### src/rtl/id_ex_shift_reg.sv
// ID/EX pipeline register for the shift unit: a two-entry (main + skid) FIFO
// that captures forwarded operands at accept time and presents the head entry.
module id_ex_shift_reg (
    input  logic        clk,
    input  logic        rst,
    input  logic        in_valid,
    output logic        in_ready,
    input  logic [31:0] rs1_data,
    input  logic [31:0] rs2_data,
    input  logic [4:0]  shamt_in,
    input  logic        alusrc_in,
    input  logic [1:0]  type_in,
    input  logic [4:0]  rd_in,
    input  logic        regwrite_in,
    input  logic [1:0]  fwd_a_sel,
    input  logic [1:0]  fwd_b_sel,
    input  logic [31:0] exmem_result,
    input  logic [31:0] memwb_result,
    input  logic        flush,
    output logic        out_valid,
    input  logic        out_ready,
    output logic [31:0] a_out,
    output logic [31:0] b_out,
    output logic [4:0]  shamt_out,
    output logic        alusrc_out,
    output logic [1:0]  type_out,
    output logic [4:0]  rd_out,
    output logic        regwrite_out
);

    // Bit 0 = head valid, bit 1 = skid valid, so both handshake outputs are plain flop bits.
    localparam logic [1:0] ST_EMPTY = 2'b00;
    localparam logic [1:0] ST_ONE   = 2'b01;
    localparam logic [1:0] ST_TWO   = 2'b11;

    // Entry layout: {a[77:46], b[45:14], shamt[13:9], alusrc[8], type[7:6], rd[5:1], regwrite[0]}
    localparam int ENTRY_W = 78;

    logic [1:0]         state_r, state_s;
    logic [ENTRY_W-1:0] head_r, head_s;
    logic [ENTRY_W-1:0] skid_r, skid_s;
    logic [ENTRY_W-1:0] in_entry_s;
    logic [31:0]        a_sel_s, b_sel_s;
    logic [1:0]         type_s;
    logic               regwrite_s;
    logic               accept_s, drain_s;

    function automatic logic [31:0] fwd_mux(input logic [1:0]  sel,
                                            input logic [31:0] rf,
                                            input logic [31:0] ex,
                                            input logic [31:0] wb);
        logic [31:0] res;
        case (sel)
            2'b01:   res = ex;
            2'b10:   res = wb;
            default: res = rf;
        endcase
        return res;
    endfunction

    assign in_ready  = ~state_r[1];
    assign out_valid = state_r[0];
    assign accept_s  = in_valid & ~state_r[1];
    assign drain_s   = state_r[0] & out_ready;

    // Build the incoming entry: forward operands now and turn illegal types into bubbles.
    always_comb begin
        a_sel_s    = fwd_mux(fwd_a_sel, rs1_data, exmem_result, memwb_result);
        b_sel_s    = fwd_mux(fwd_b_sel, rs2_data, exmem_result, memwb_result);
        type_s     = type_in;
        regwrite_s = regwrite_in;
        if (type_in == 2'b11) begin
            type_s     = 2'b00;
            regwrite_s = 1'b0;
        end else begin
            type_s     = type_in;
            regwrite_s = regwrite_in;
        end
        in_entry_s = {a_sel_s, b_sel_s, shamt_in, alusrc_in, type_s, rd_in, regwrite_s};
    end

    // Occupancy and entry movement; vacated slots are zeroed so idle outputs read 0.
    always_comb begin
        state_s = state_r;
        head_s  = head_r;
        skid_s  = skid_r;
        if (flush) begin
            state_s = ST_EMPTY;
            head_s  = {ENTRY_W{1'b0}};
            skid_s  = {ENTRY_W{1'b0}};
        end else begin
            case (state_r)
                ST_EMPTY: begin
                    if (accept_s) begin
                        head_s  = in_entry_s;
                        state_s = ST_ONE;
                    end else begin
                        state_s = ST_EMPTY;
                    end
                end
                ST_ONE: begin
                    if (accept_s && drain_s) begin
                        head_s  = in_entry_s;
                        state_s = ST_ONE;
                    end else if (accept_s) begin
                        skid_s  = in_entry_s;
                        state_s = ST_TWO;
                    end else if (drain_s) begin
                        head_s  = {ENTRY_W{1'b0}};
                        state_s = ST_EMPTY;
                    end else begin
                        state_s = ST_ONE;
                    end
                end
                ST_TWO: begin
                    if (drain_s) begin
                        head_s  = skid_r;
                        skid_s  = {ENTRY_W{1'b0}};
                        state_s = ST_ONE;
                    end else begin
                        state_s = ST_TWO;
                    end
                end
                default: begin
                    state_s = ST_EMPTY;
                    head_s  = {ENTRY_W{1'b0}};
                    skid_s  = {ENTRY_W{1'b0}};
                end
            endcase
        end
    end

    // State and storage registers with asynchronous clear.
    always_ff @(posedge clk or negedge rst) begin
        if (!rst) begin
            state_r <= ST_EMPTY;
            head_r  <= {ENTRY_W{1'b0}};
            skid_r  <= {ENTRY_W{1'b0}};
        end else begin
            state_r <= state_s;
            head_r  <= head_s;
            skid_r  <= skid_s;
        end
    end

    assign a_out        = head_r[77:46];
    assign b_out        = head_r[45:14];
    assign shamt_out    = head_r[13:9];
    assign alusrc_out   = head_r[8];
    assign type_out     = head_r[7:6];
    assign rd_out       = head_r[5:1];
    assign regwrite_out = head_r[0];

endmodule

### config.mk
export PLATFORM = ihp-sg13g2
export DESIGN_NAME = id_ex_shift_reg
export DESIGN_NICKNAME = d
export VERILOG_FILES = /design/src/rtl/id_ex_shift_reg.sv
export SDC_FILE = /design/constraint.sdc
export NUM_CORES = 1
export LEC_CHECK = 0
export BUFFER_PORTS_ARGS = -buffer_cell sg13g2_buf_2
export CORE_ASPECT_RATIO = 0.7
export CORE_MARGIN = 22
export CORE_UTILIZATION = 47
export CTS_CLUSTER_SIZE = 5
export DETAILED_ROUTE_END_ITERATION = 10
export GPL_TIMING_DRIVEN = 0
export HOLD_SLACK_MARGIN = 0.06
export PLACE_DENSITY = 0.74
export SYNTH_ARGS = -nofsm -noshare
export SYNTH_HDL_FRONTEND = slang
export SYNTH_SLANG_ARGS = --single-unit
### constraint.sdc
create_clock -name clk -period 1 [get_ports clk]
set_input_delay 0 -clock clk [delete_from_list [all_inputs] [get_ports clk]]
set_output_delay 0 -clock clk [all_outputs]
set_load 0.1 [all_outputs]
* Word level (Yosys, flattened, before mapping)
Cells that the tools add are included.
** Storage, ports and cells
- Flip-flop bits (word level) :: 158
- Bits of input ports :: 151
- Output and inout port bits :: 80
- Word-level logic and storage cells :: 45
** Cells by class
- Equality and inequality tests :: 14
- Multiplexer cells :: 21
- Bitwise gates (word level) :: 3
- Reductions and logical operators :: 4
** Operators by type and width (number)
- 78-bit two-way mux :: 8
- 78-bit case mux with 3 select lines :: 2
- 32-bit case mux with 2 select lines :: 2
- 3-bit != test (second input constant) :: 4
- 2-bit two-way mux :: 5
- 2-bit equality test (second input constant) :: 4
- 4-bit != test (second input constant) :: 2
- 4-bit AND reduction :: 2
- 2-bit by 1-bit equality test with 1-bit output (second input constant) :: 3
- 2-bit case mux with 3 select lines :: 1
- 1-bit two-way mux :: 3
- 1-bit bitwise AND :: 2
- 2-bit zero test :: 1
- 2-bit != test (second input constant) :: 1
- 1-bit logical AND :: 1
- 1-bit inverter :: 1

* Logic depth before layout (Yosys ltp)
Gate-level depths: netlist of the first run.
- Word-level depth :: 6
- Gate-level depth with buffers :: 7
- Mapped depth without buffers :: 4

* Worst setup path after synthesis of the first run
OpenSTA, ideal clock, no wires.
- Path kind :: reg2reg
- From :: reg state_r[0]
- To :: reg skid_r[57]
- Setup time :: 0.117 ns
- Arrival time :: 1.190 ns
- Slack :: -0.306 ns
- Stages on the path, launching flop included :: 8
- Buffers on the path :: 3
- Path through :: dfrbpq_1 > nor2b_2 > nor2_1 > nor3_2 > buf_8 > buf_16 > buf_8 > a21o_1
** Between the ends
- Cells in the longest elaborated chain, start to end :: 4
- Elaborated cells between the ends (all ways) :: 12
- Those cells by class :: 6 x eq/ne; 2 x mux; 1 x bitwise; 3 x reduce/logical
** Ends and longest elaborated chain
- start, declared :: RTL line 39 : logic [1:0] state_r, state_s;
- start signal, assigned :: RTL line 140 : state_r <= state_s;
- 1-bit bitwise AND :: RTL line 64 : assign drain_s = state_r[0] & out_ready;
- 1-bit logical AND :: RTL line 102 : if (accept_s && drain_s) begin
- 3-bit != test (no source line)
- 4-bit AND reduction (no source line)
- end signal, assigned :: RTL line 138 : skid_r <= {ENTRY_W{1'b0}};
- end signal, assigned :: RTL line 142 : skid_r <= skid_s;
- end, declared :: RTL line 41 : logic [ENTRY_W-1:0] skid_r, skid_s;
Parallel ways exist; a longest one is shown, timed or not.
A chain may end at the register's enable or synchronous reset.

* Worst setup path in the final report of the first run
- From :: reg state_r[1]
- To :: reg skid_r[58]
** Between the ends
- Cells in the longest elaborated chain, start to end :: 5
- Elaborated cells between the ends (all ways) :: 13
- Those cells by class :: 6 x eq/ne; 2 x mux; 2 x bitwise; 3 x reduce/logical
** Ends and longest elaborated chain
- 1-bit inverter :: RTL line 63 : assign accept_s = in_valid & ~state_r[1];
- 1-bit bitwise AND :: RTL line 63
- 1-bit logical AND :: RTL line 102
- 3-bit != test (no source line)
- 4-bit AND reduction (no source line)
Parallel ways exist; a longest one is shown, timed or not.

==> results.sh, run 1 <==
export IMPL_run_status="finished, violations left"
export IMPL_violations="fanout limit, setup timing"
export IMPL_rsz0062_at_grt="yes"
export IMPL_io_pins=231
export IMPL_syn_to_final_growth_pct=53.3
export IMPL_post_route_min_period_ps=1220
export IMPL_design_core_area_um2=36200
export IMPL_drt_pre_antenna_iters=5
export IMPL_dr_wl_metal4_mm=4.43
export IMPL_finalCritPeriodShare=1.22
export IMPL_wl_metal3_mm=23.6
export IMPL_path_max_fanout=8
export IMPL_synthSimpleGateAreaFrac=0.180
export IMPL_drive_gt1_frac=0.361
export IMPL_ys_warn_count=1
export IMPL_ys_seq_area_frac=0.452
export IMPL_num_rows=42
export IMPL_die_h_um=204
export IMPL_ys_ff_latch=158
export IMPL_slew_headroom=0.859
export IMPL_synth_compound_area_frac=0.0784
export IMPL_diodes=0
export IMPL_drtIter0Drc=708
export IMPL_cp_arrival_ps=1460
export IMPL_report_final_setup_viol=155
export IMPL_synth_area_um2=17100
export IMPL_tns_ps=-19230
export IMPL_antenna_found_initial=0
export IMPL_grt_pass1_vias=9729
export IMPL_synth_top_cell_area_share=0.452
export IMPL_port_buffers=225
export IMPL_die_area_um2=55400
export IMPL_fin_util=0.725
export IMPL_grt_usage=0.127
export IMPL_hold_viol_final=0
export IMPL_htreeDepth=5
export IMPL_cellPowerDensity_nw_per_um2=758
export IMPL_worst_pin_slew_ps=352
export IMPL_drc=0
export IMPL_peakVddDrop_mv=14.1
export IMPL_worstSetupPathType="flop to flop"
export IMPL_yosysUniqueCellTypes=25
export IMPL_syn_area_per_cell_um2=18.9
export IMPL_cts_tree="built"
export IMPL_drv_cap=0
export IMPL_ant_nets=0
export IMPL_cp_start_kind="flop"
export IMPL_routed_wl_mm=56.0
export IMPL_cp_required_ps=1240
export IMPL_clkLatencyLatePin_ps=380
export IMPL_synthTopCellsByArea="dfrbpq_1 45%, mux2_1 17%, nand3_1 6.8%"
export IMPL_hold_path_class="primary input to flop"
export IMPL_synth_comb_area_leader="multiplexers"
export IMPL_fillers=1410
export IMPL_grt_pass1_wl_mm=78.5
export IMPL_vias=9475
export IMPL_leakagePower_nw=954
export IMPL_gp_congestion=0.575
export IMPL_clock_sinks=158
export IMPL_cts_root_buf="buf_8"
export IMPL_wl_per_cell_um=38.8
export IMPL_gr_total_overflow=0
export IMPL_syn_inst=904
export IMPL_wl_metal2_mm=27.9
export IMPL_die_width_um=272
export IMPL_grt_max_degree=17
export IMPL_clock_skew_ps=13.8
export IMPL_multiInputGateArea_um2=8170
export IMPL_end_kind="flop"
export IMPL_final_nets=1594
export IMPL_dp_hpwl_mm=37.7
export IMPL_drv_slew=0
export IMPL_vias_per_cell=6.57
export IMPL_synth_xor_area_frac=0
export IMPL_yosys_area_top_type="dfrbpq_1"
export IMPL_drv_fanout=1
export IMPL_clk_pin_slew_worst_paths_ps=30
export IMPL_synth_mux_area_frac=0.206
export IMPL_cts_buffer_depth=3
export IMPL_fin_ws_ps=-220
export IMPL_seq_area_um2=7740
export IMPL_tap_cells=0
export IMPL_start_util=0.473
export IMPL_cts_buffers_inserted=49
export IMPL_syn_nets=1055
export IMPL_fmax_mhz=820
-- worst paths after layout --
path | cells past startpoint | start | slack, ps | end
worst max-delay path | 9 | state_r[1]$_DFF_PN0_ | -220 | skid_r[58]$_DFFE_PN0P_
worst min register to register | 2 | head_r[10]$_DFFE_PN0P_ | 280 | head_r[10]$_DFFE_PN0P_
min in group asynchronous | 3 | rst | 160 | skid_r[10]$_DFFE_PN0P_
worst min-delay path | 6 | in_valid | 80 | head_r[16]$_DFFE_PN0P_
worst max register to register | 9 | state_r[1]$_DFF_PN0_ | -220 | skid_r[58]$_DFFE_PN0P_
max in group asynchronous | 6 | rst | 100 | skid_r[25]$_DFFE_PN0P_
-- cell usage after synthesis --
master / n
nand2_1: 143
buf_16: 4
and2_1: 78
o21ai_1: 14
inv_1: 2
nor3_1: 2
nand2b_2: 2
nor2_1: 3
nor2b_2: 1
buf_8: 36
buf_2: 24
mux2_2: 27
inv_2: 1
mux2_1: 165
or3_2: 1
or2_2: 1
a22oi_1: 14
nand3_1: 128
a21oi_1: 2
a21o_1: 80
nor3_2: 3
dfrbpq_1: 158
nor2b_1: 2
buf_4: 11
a21oi_2: 2
-- critical path, cell delays in order, from the launching register on --
cell and delay, ps:
dfrbpq_2 200, nand2b_2 150, nor3_2 140, buf_8 120, buf_16 70, buf_16 70, buf_16 70, buf_16 70
and2_1 110, a21o_1 90
-- registers in the layout, indices dropped and copies added (netlist names) --
register / flops
head_r: 78
skid_r: 78
state_r: 2
-- report_power, final --
part / total [mW] / switching (mW) / internal, mW
Clock: 6.99 / 2.24 / 4.75
Combinational: 3.82 / 1.99 / 1.83
Sequential: 9.07 / 0.123 / 8.95
-- final cells by class --
cell class,instances,area share
inverter,3,0.000899
clock buffer,49,0.0573
multi-input combinational,668,0.311
timing repair buffer,495,0.268
clock inverter,2,0.000415
buffer,68,0.0666
sequential,158,0.295
-- cell usage in the layout, fill, tap and decap left out, types with 27 or more instances in the layout --
cell | synthesis | final
a21o_1 | 80 | 79
and2_1 | 78 | 78
buf_1 | 0 | 60
buf_16 | 4 | 65
buf_2 | 24 | 245
buf_8 | 36 | 103
dfrbpq_1 | 158 | 156
dlygate4sd3_1 | 0 | 131
mux2_1 | 165 | 165
mux2_2 | 27 | 27
nand2_1 | 143 | 88
nand2_2 | 0 | 55
nand3_1 | 128 | 128
-- routing by layer --
layer   GRT usage  share of wire  up-vias
Metal5          0        0.00079        -
Metal1          -              -     4386
Metal2      0.313           0.50     4557
Metal4     0.0126          0.079        8
Metal3      0.196           0.42      524
-- per-stage QoR --
stage,power [mW],instances,hold WS (ps),instance area [µm²],setup slack [ps]
after floorplan,11.0,904,97.0,17400,-110
after global placement,11.9,1129,136,19400,-1280
after detailed placement,12.0,1228,223,20200,-682
after CTS,19.6,1435,62.0,25700,-153
after global routing,20.3,1443,58.9,26200,-289
final,19.9,1443,75.7,26200,-220
-- cell families after synthesis --
group                  after synthesis
flip-flops                         158
AO/OA/AOI/OAI                      112
multiplexers                       192
AND/OR/NAND/NOR                    364
buffers and inverters               78
-- repair_timing --
action / in CTS / in global routing
hold endpoints to repair: 75 / 3
hold buffers: 129 / 2
setup buffers: 29 / 15
endpoints found under the setup margin: 161 / 165
pin swaps: 24 / 48
resized for setup: 211 / 66
(Power assumes the default switching activity.)
==> inputs of run 2 (changes only) <==
--- a/config.mk
+++ b/config.mk
@@ -7,7 +7,7 @@
 export LEC_CHECK = 0
 export BUFFER_PORTS_ARGS = -buffer_cell sg13g2_buf_2
 export CORE_ASPECT_RATIO = 0.7
-export CORE_MARGIN = 22
+export CORE_MARGIN = 30
 export CORE_UTILIZATION = 47
 export CTS_CLUSTER_SIZE = 5
 export DETAILED_ROUTE_END_ITERATION = 10
==> run 2 against run 1 <==
Against the previous run: the flow still finishes with violations (fanout limit, setup timing); cell count unchanged; critical path depth grew 1; combinational power decreased by 2%; sequential cell count is the same; worst hold slack improved by 3.4 ps.
==> results.sh, run 2 (same netlist as run 1, synthesis figures left out) <==
export IMPL_holdPathEnd="head_r[33]$_DFFE_PN0P_"
export IMPL_antenna_found_initial=0
export IMPL_grt_pass1_wl_mm=78.4
export IMPL_drt_pre_antenna_iters=5
export IMPL_cpPeakStageDelay_ps=200
export IMPL_cp_start_kind="flop"
export IMPL_leakagePower_nw=962
export IMPL_reg2reg_to="skid_r[41]$_DFFE_PN0P_"
export IMPL_htreeDepth=5
export IMPL_drc=0
export IMPL_clock_sinks=158
export IMPL_path_max_fanout=8
export IMPL_layout_commonest_cell="buf_2"
export IMPL_reg2reg_slack_ps=-210
export IMPL_diodes=0
export IMPL_syn_to_final_growth_pct=51.9
export IMPL_gp_congestion=0.591
export IMPL_dp_hpwl_mm=40.0
export IMPL_ant_nets=0
export IMPL_crit_chain="nand2b_2, buf_8, nor3_2, buf_8, buf_16, buf_16, buf_16, buf_16, and2_1, a21o_1"
export IMPL_worst_path_buf_inv=6
export IMPL_final_nets=1594
export IMPL_die_area_um2=63300
export IMPL_rsz0062_at_grt="yes"
export IMPL_end_kind="flop"
export IMPL_start_util=0.474
export IMPL_routed_wl_mm=55.8
export IMPL_cp_arrival_ps=1460
export IMPL_slew_headroom=0.862
export IMPL_mostFrequentLayoutCells="249 x buf_2, 164 x mux2_1, 156 x dfrbpq_1"
export IMPL_hp_start="rs2_data[19]"
export IMPL_cts_root_buf="buf_8"
export IMPL_cellPowerDensity_nw_per_um2=762
export IMPL_fin_ws_ps=-213
export IMPL_grt_usage=0.111
export IMPL_die_width_um=288
export IMPL_die_h_um=220
export IMPL_run_status="finished, violations left"
export IMPL_hold_path_class="primary input to flop"
export IMPL_reg2reg_depth=10
export IMPL_crit_top_cell="buf_16"
export IMPL_drv_fanout=1
export IMPL_drive_gt1_frac=0.355
export IMPL_num_rows=42
export IMPL_cp_slowest_cell="dfrbpq_2"
export IMPL_vias=9278
export IMPL_wl_metal2_mm=28.1
export IMPL_cts_buffer_depth=3
export IMPL_hold_viol_final=0
export IMPL_p_total_mw=19.8
export IMPL_grt_pass1_vias=9616
export IMPL_r2r_start="state_r[0]$_DFF_PN0_"
export IMPL_peakVddDrop_mv=14.3
export IMPL_fmax_mhz=825
export IMPL_top_layer="Metal5"
export IMPL_worstSetupPathType="flop to flop"
export IMPL_port_buffers=225
export IMPL_drtIter0Drc=705
export IMPL_grt_max_degree=17
export IMPL_clock_skew_ps=6.22
export IMPL_worst_pin_slew_ps=346
export IMPL_largestRegisters="head_r: 78 flops, skid_r: 78 flops, state_r: 2 flops"
export IMPL_wl_metal3_mm=24.4
export IMPL_cp_required_ps=1240
export IMPL_design_core_area_um2=36100
export IMPL_cts_buffers_inserted=49
export IMPL_drv_slew=0
export IMPL_worst_hold_path_num_cells=5
export IMPL_finalCritPeriodShare=1.21
export IMPL_tns_ps=-17730
export IMPL_io_pins=231
export IMPL_dr_wl_metal4_mm=3.28
export IMPL_vias_per_cell=6.43
export IMPL_gr_total_overflow=0
export IMPL_post_route_min_period_ps=1210
export IMPL_drv_cap=0
export IMPL_tap_cells=0
export IMPL_violations="fanout limit, setup timing"
export IMPL_report_final_setup_viol=155
export IMPL_clkLatencyLatePin_ps=370
export IMPL_path_delay_family="buffers and inverters"
export IMPL_wl_per_cell_um=38.7
export IMPL_fillers=1404
export IMPL_cts_tree="built"
export IMPL_clk_pin_slew_worst_paths_ps=30
-- run 2: layout make-up --
class                   count  area [µm²]  area share
repair buffers            492        6670       0.256
flip-flops and latches    158        7740       0.298
clock inverters             2        10.9    0.000419
multi-input cells         668        8140       0.313
plain buffers              71        1920      0.0738
clock buffers              49        1500      0.0578
inverters                   3        18.1    0.000698
-- run 2: per-stage QoR --
stage,std cells,hold slack [ps],cell area [µm²],util,setup WS [ps]
floorplan,904,97.0,17400,-,-110
global placement,1129,138,19400,0.538,-1280
detailed placement,1228,223,20200,0.558,-741
CTS,1433,61.4,25500,0.707,-143
global route,1443,76.8,26000,0.720,-271
finish,1443,79.0,26000,0.720,-213
-- run 2: worst min-delay path, cell delays in order --
cell and delay (ps):
buf_2 60, mux2_1 90, mux2_1 130, nand2_1 70, nand3_1 40
-- run 2: layer usage --
layer,vias up,GRT usage
Metal2,4478,0.272
Metal3,414,0.177
Metal5,-,0
Metal4,12,0.00516
Metal1,4374,-
-- run 2: power breakdown --
part           switching (mW)  total (mW)  internal (mW)
Combinational            1.96        3.73           1.77
Clock                    2.26        7.01           4.75
Sequential              0.116        9.06           8.95
Total                    4.34        19.8           15.5
-- run 2: timing repair --
| item | in CTS | in global routing |
|---|---|---|
| setup buffers | 41 | 13 |
| pin swaps | 53 | 17 |
| endpoints found under the setup margin | 154 | 158 |
| endpoints found under the hold margin | 77 | 0 |
| hold buffers | 117 | 0 |
| gates resized for setup | 215 | 53 |
-- run 2: worst max path at each step --
stage / startpoint / end / slack [ps] / cells after the start
finish: state_r[0]$_DFF_PN0_ / skid_r[41]$_DFFE_PN0P_ / -210 / 10
global route: state_r[0]$_DFF_PN0_ / skid_r[41]$_DFFE_PN0P_ / -270 / 10
CTS: state_r[0]$_DFF_PN0_ / head_r[50]$_DFFE_PN0P_ / -140 / 8
detailed placement: state_r[1]$_DFF_PN0_ / head_r[74]$_DFFE_PN0P_ / -740 / 8
global placement: rst / head_r[0]$_DFFE_PN0P_ / -1280 / 1
floorplan: state_r[0]$_DFF_PN0_ / skid_r[57]$_DFFE_PN0P_ / -110 / 7
==> inputs of run 3 (changes only) <==
--- a/config.mk
+++ b/config.mk
@@ -6,8 +6,7 @@
 export NUM_CORES = 1
 export LEC_CHECK = 0
 export BUFFER_PORTS_ARGS = -buffer_cell sg13g2_buf_2
-export CORE_ASPECT_RATIO = 0.7
-export CORE_MARGIN = 30
+export CORE_ASPECT_RATIO = 0.6
 export CORE_UTILIZATION = 47
 export CTS_CLUSTER_SIZE = 5
 export DETAILED_ROUTE_END_ITERATION = 10
==> run 3 against run 2 <==
Against the previous run: the run still ends with fanout limit, setup timing unresolved; first-iteration DRC count is 16% higher; sequential share of layout area is 1.4 points lower; fmax is 2.8% lower; highest routed layer unchanged.
==> results.sh, run 3 (same netlist as run 1, synthesis figures left out) <==
export IMPL_rsz0062_at_grt="yes"
export IMPL_r2r_start="state_r[1]$_DFF_PN0_"
export IMPL_dp_hpwl_mm=37.3
export IMPL_cp_arrival_ps=1500
export IMPL_drv_slew=0
export IMPL_path_delay_family="simple AND/OR/NAND/NOR gates"
export IMPL_run_status="finished, violations left"
export IMPL_cts_buffer_depth=3
export IMPL_dp_cells=1226
export IMPL_post_route_min_period_ps=1250
export IMPL_drv_fanout=1
export IMPL_io_pins=231
export IMPL_gp_congestion=0.561
export IMPL_gr_total_overflow=0
export IMPL_grt_pass1_vias=9685
export IMPL_tns_ps=-19940
export IMPL_die_area_um2=51500
export IMPL_final_nets=1608
export IMPL_port_buffers=225
export IMPL_final_cells=1457
export IMPL_largestRegisters="head_r: 78 flops, skid_r: 78 flops, state_r: 2 flops"
export IMPL_htreeDepth=5
export IMPL_hp_start="memwb_result[21]"
export IMPL_fin_ws_ps=-248
export IMPL_report_final_setup_viol=154
export IMPL_worst_pin_slew_ps=350
export IMPL_hold_viol_final=0
export IMPL_cp_startpoint="state_r[1]$_DFF_PN0_"
export IMPL_cellPowerDensity_nw_per_um2=740
export IMPL_leakagePower_nw=867
export IMPL_violations="fanout limit, setup timing"
export IMPL_peakVddDrop_mv=10.5
export IMPL_grt_usage=0.133
export IMPL_hold_path_class="primary input to flop"
export IMPL_p_clk_frac=0.350
export IMPL_clkLatencyLatePin_ps=380
export IMPL_cp_start_kind="flop"
export IMPL_final_area_um2=27300
export IMPL_drv_cap=0
export IMPL_seqPwrFrac=0.449
export IMPL_die_width_um=281
export IMPL_cts_root_buf="buf_8"
export IMPL_design_core_area_um2=35300
export IMPL_clock_skew_ps=9.82
export IMPL_cp_required_ps=1250
export IMPL_syn_to_final_growth_pct=59.3
export IMPL_worst_path_buf_inv=5
export IMPL_comb_power_share=0.200
export IMPL_cpPeakStageDelay_ps=200
export IMPL_placed_cell_area_um2=20100
export IMPL_clock_sinks=158
export IMPL_mostFrequentLayoutCells="247 x buf_2, 165 x mux2_1, 156 x dfrbpq_1"
export IMPL_start_util=0.485
export IMPL_vias_per_cell=6.60
export IMPL_tap_cells=0
export IMPL_layout_commonest_cell="buf_2"
export IMPL_drc=0
export IMPL_switching_share=0.222
export IMPL_num_rows=38
export IMPL_cts_buffers_inserted=49
export IMPL_finalCritPeriodShare=1.25
export IMPL_worstSetupPathType="flop to flop"
export IMPL_p_switching_mw=4.49
export IMPL_cts_tree="built"
export IMPL_fmax_mhz=801
export IMPL_intPower_mw=15.7
export IMPL_cp_slowest_cell="dfrbpq_2"
export IMPL_vias=9622
export IMPL_fillers=1260
export IMPL_crit_chain="nand2b_2, nor3_2, buf_8, buf_16, buf_16, buf_16, buf_16, and2_1, a21o_1"
export IMPL_seq_area_um2=7740
export IMPL_routed_wl_mm=56.1
export IMPL_multiInputGateArea_um2=8240
export IMPL_crit_top_cell="buf_16"
export IMPL_path_max_fanout=8
export IMPL_clk_pin_slew_worst_paths_ps=30
export IMPL_end_kind="flop"
export IMPL_grt_pass1_wl_mm=77.5
export IMPL_wl_per_cell_um=38.5
export IMPL_antenna_found_initial=0
export IMPL_drtIter0Drc=819
export IMPL_ant_nets=0
export IMPL_drive_gt1_frac=0.375
export IMPL_die_h_um=183
export IMPL_drt_pre_antenna_iters=6
export IMPL_grt_max_degree=17
export IMPL_fin_util=0.773
export IMPL_diodes=0
export IMPL_slew_headroom=0.860
[run 3: worst paths after layout]
path                                               end  slack [ps]  cells past startpoint
worst max-delay path            skid_r[55]$_DFFE_PN0P_        -250                      9
worst min-delay path            head_r[35]$_DFFE_PN0P_          70                      5
worst max register to register  skid_r[55]$_DFFE_PN0P_        -250                      9
worst min register to register   head_r[0]$_DFFE_PN0P_         280                      2
max in group asynchronous       skid_r[13]$_DFFE_PN0P_          70                      5
min in group asynchronous       head_r[60]$_DFFE_PN0P_         200                      3
[run 3: tightest hold or removal path, cell delays in order]
cell	delay [ps]
buf_2	60
mux2_1	90
mux2_1	120
nand2_1	60
nand3_1	40
[run 3: what timing repair did]
action,in CTS,in global routing
hold buffers,128,2
setup buffers,40,20
cloned,0,0
endpoints found under the hold margin,79,2
setup endpoints to repair,155,174
gates resized for setup,232,108
pin swaps,54,55
[run 3: power groups by stage]
stage          combinational (mW)  sequential, mW  clock, mW
6_report                     4.04            9.07       7.07
5_1_grt                      4.20            9.08       7.34
4_1_cts                      3.70            9.06       6.99
3_5_place_dp                 2.86            9.13          0
3_3_place_gp                 2.72            9.16          0
2_1_floorplan                1.16            9.87          0
[run 3: area by class of cell]
class / count / area share
Clock buffer: 49 / 0.0551
Sequential cell: 158 / 0.284
Inverter: 3 / 0.000798
Timing Repair Buffer: 505 / 0.275
Multi-Input combinational cell: 668 / 0.302
Clock inverter: 2 / 0.000399
Buffer: 72 / 0.0821
[run 3: routing by layer]
layer / vias to the layer above / routed length [µm] / global-route usage
Metal1: 4407 / - / -
Metal2: 4692 / 28100 / 0.325
Metal3: 513 / 24000 / 0.213
Metal4: 10 / 4000 / 0.00908
Metal5: - / 42 / 0
[run 3: metrics by stage]
stage,total power [mW],setup slack (ps),hold WS (ps)
3_5_place_dp,12.0,-720,223
5_1_grt,20.6,-316,57.5
2_1_floorplan,11.0,-110,97.0
4_1_cts,19.8,-149,61.4
6_report,20.2,-248,65.7
3_3_place_gp,11.9,-1330,141
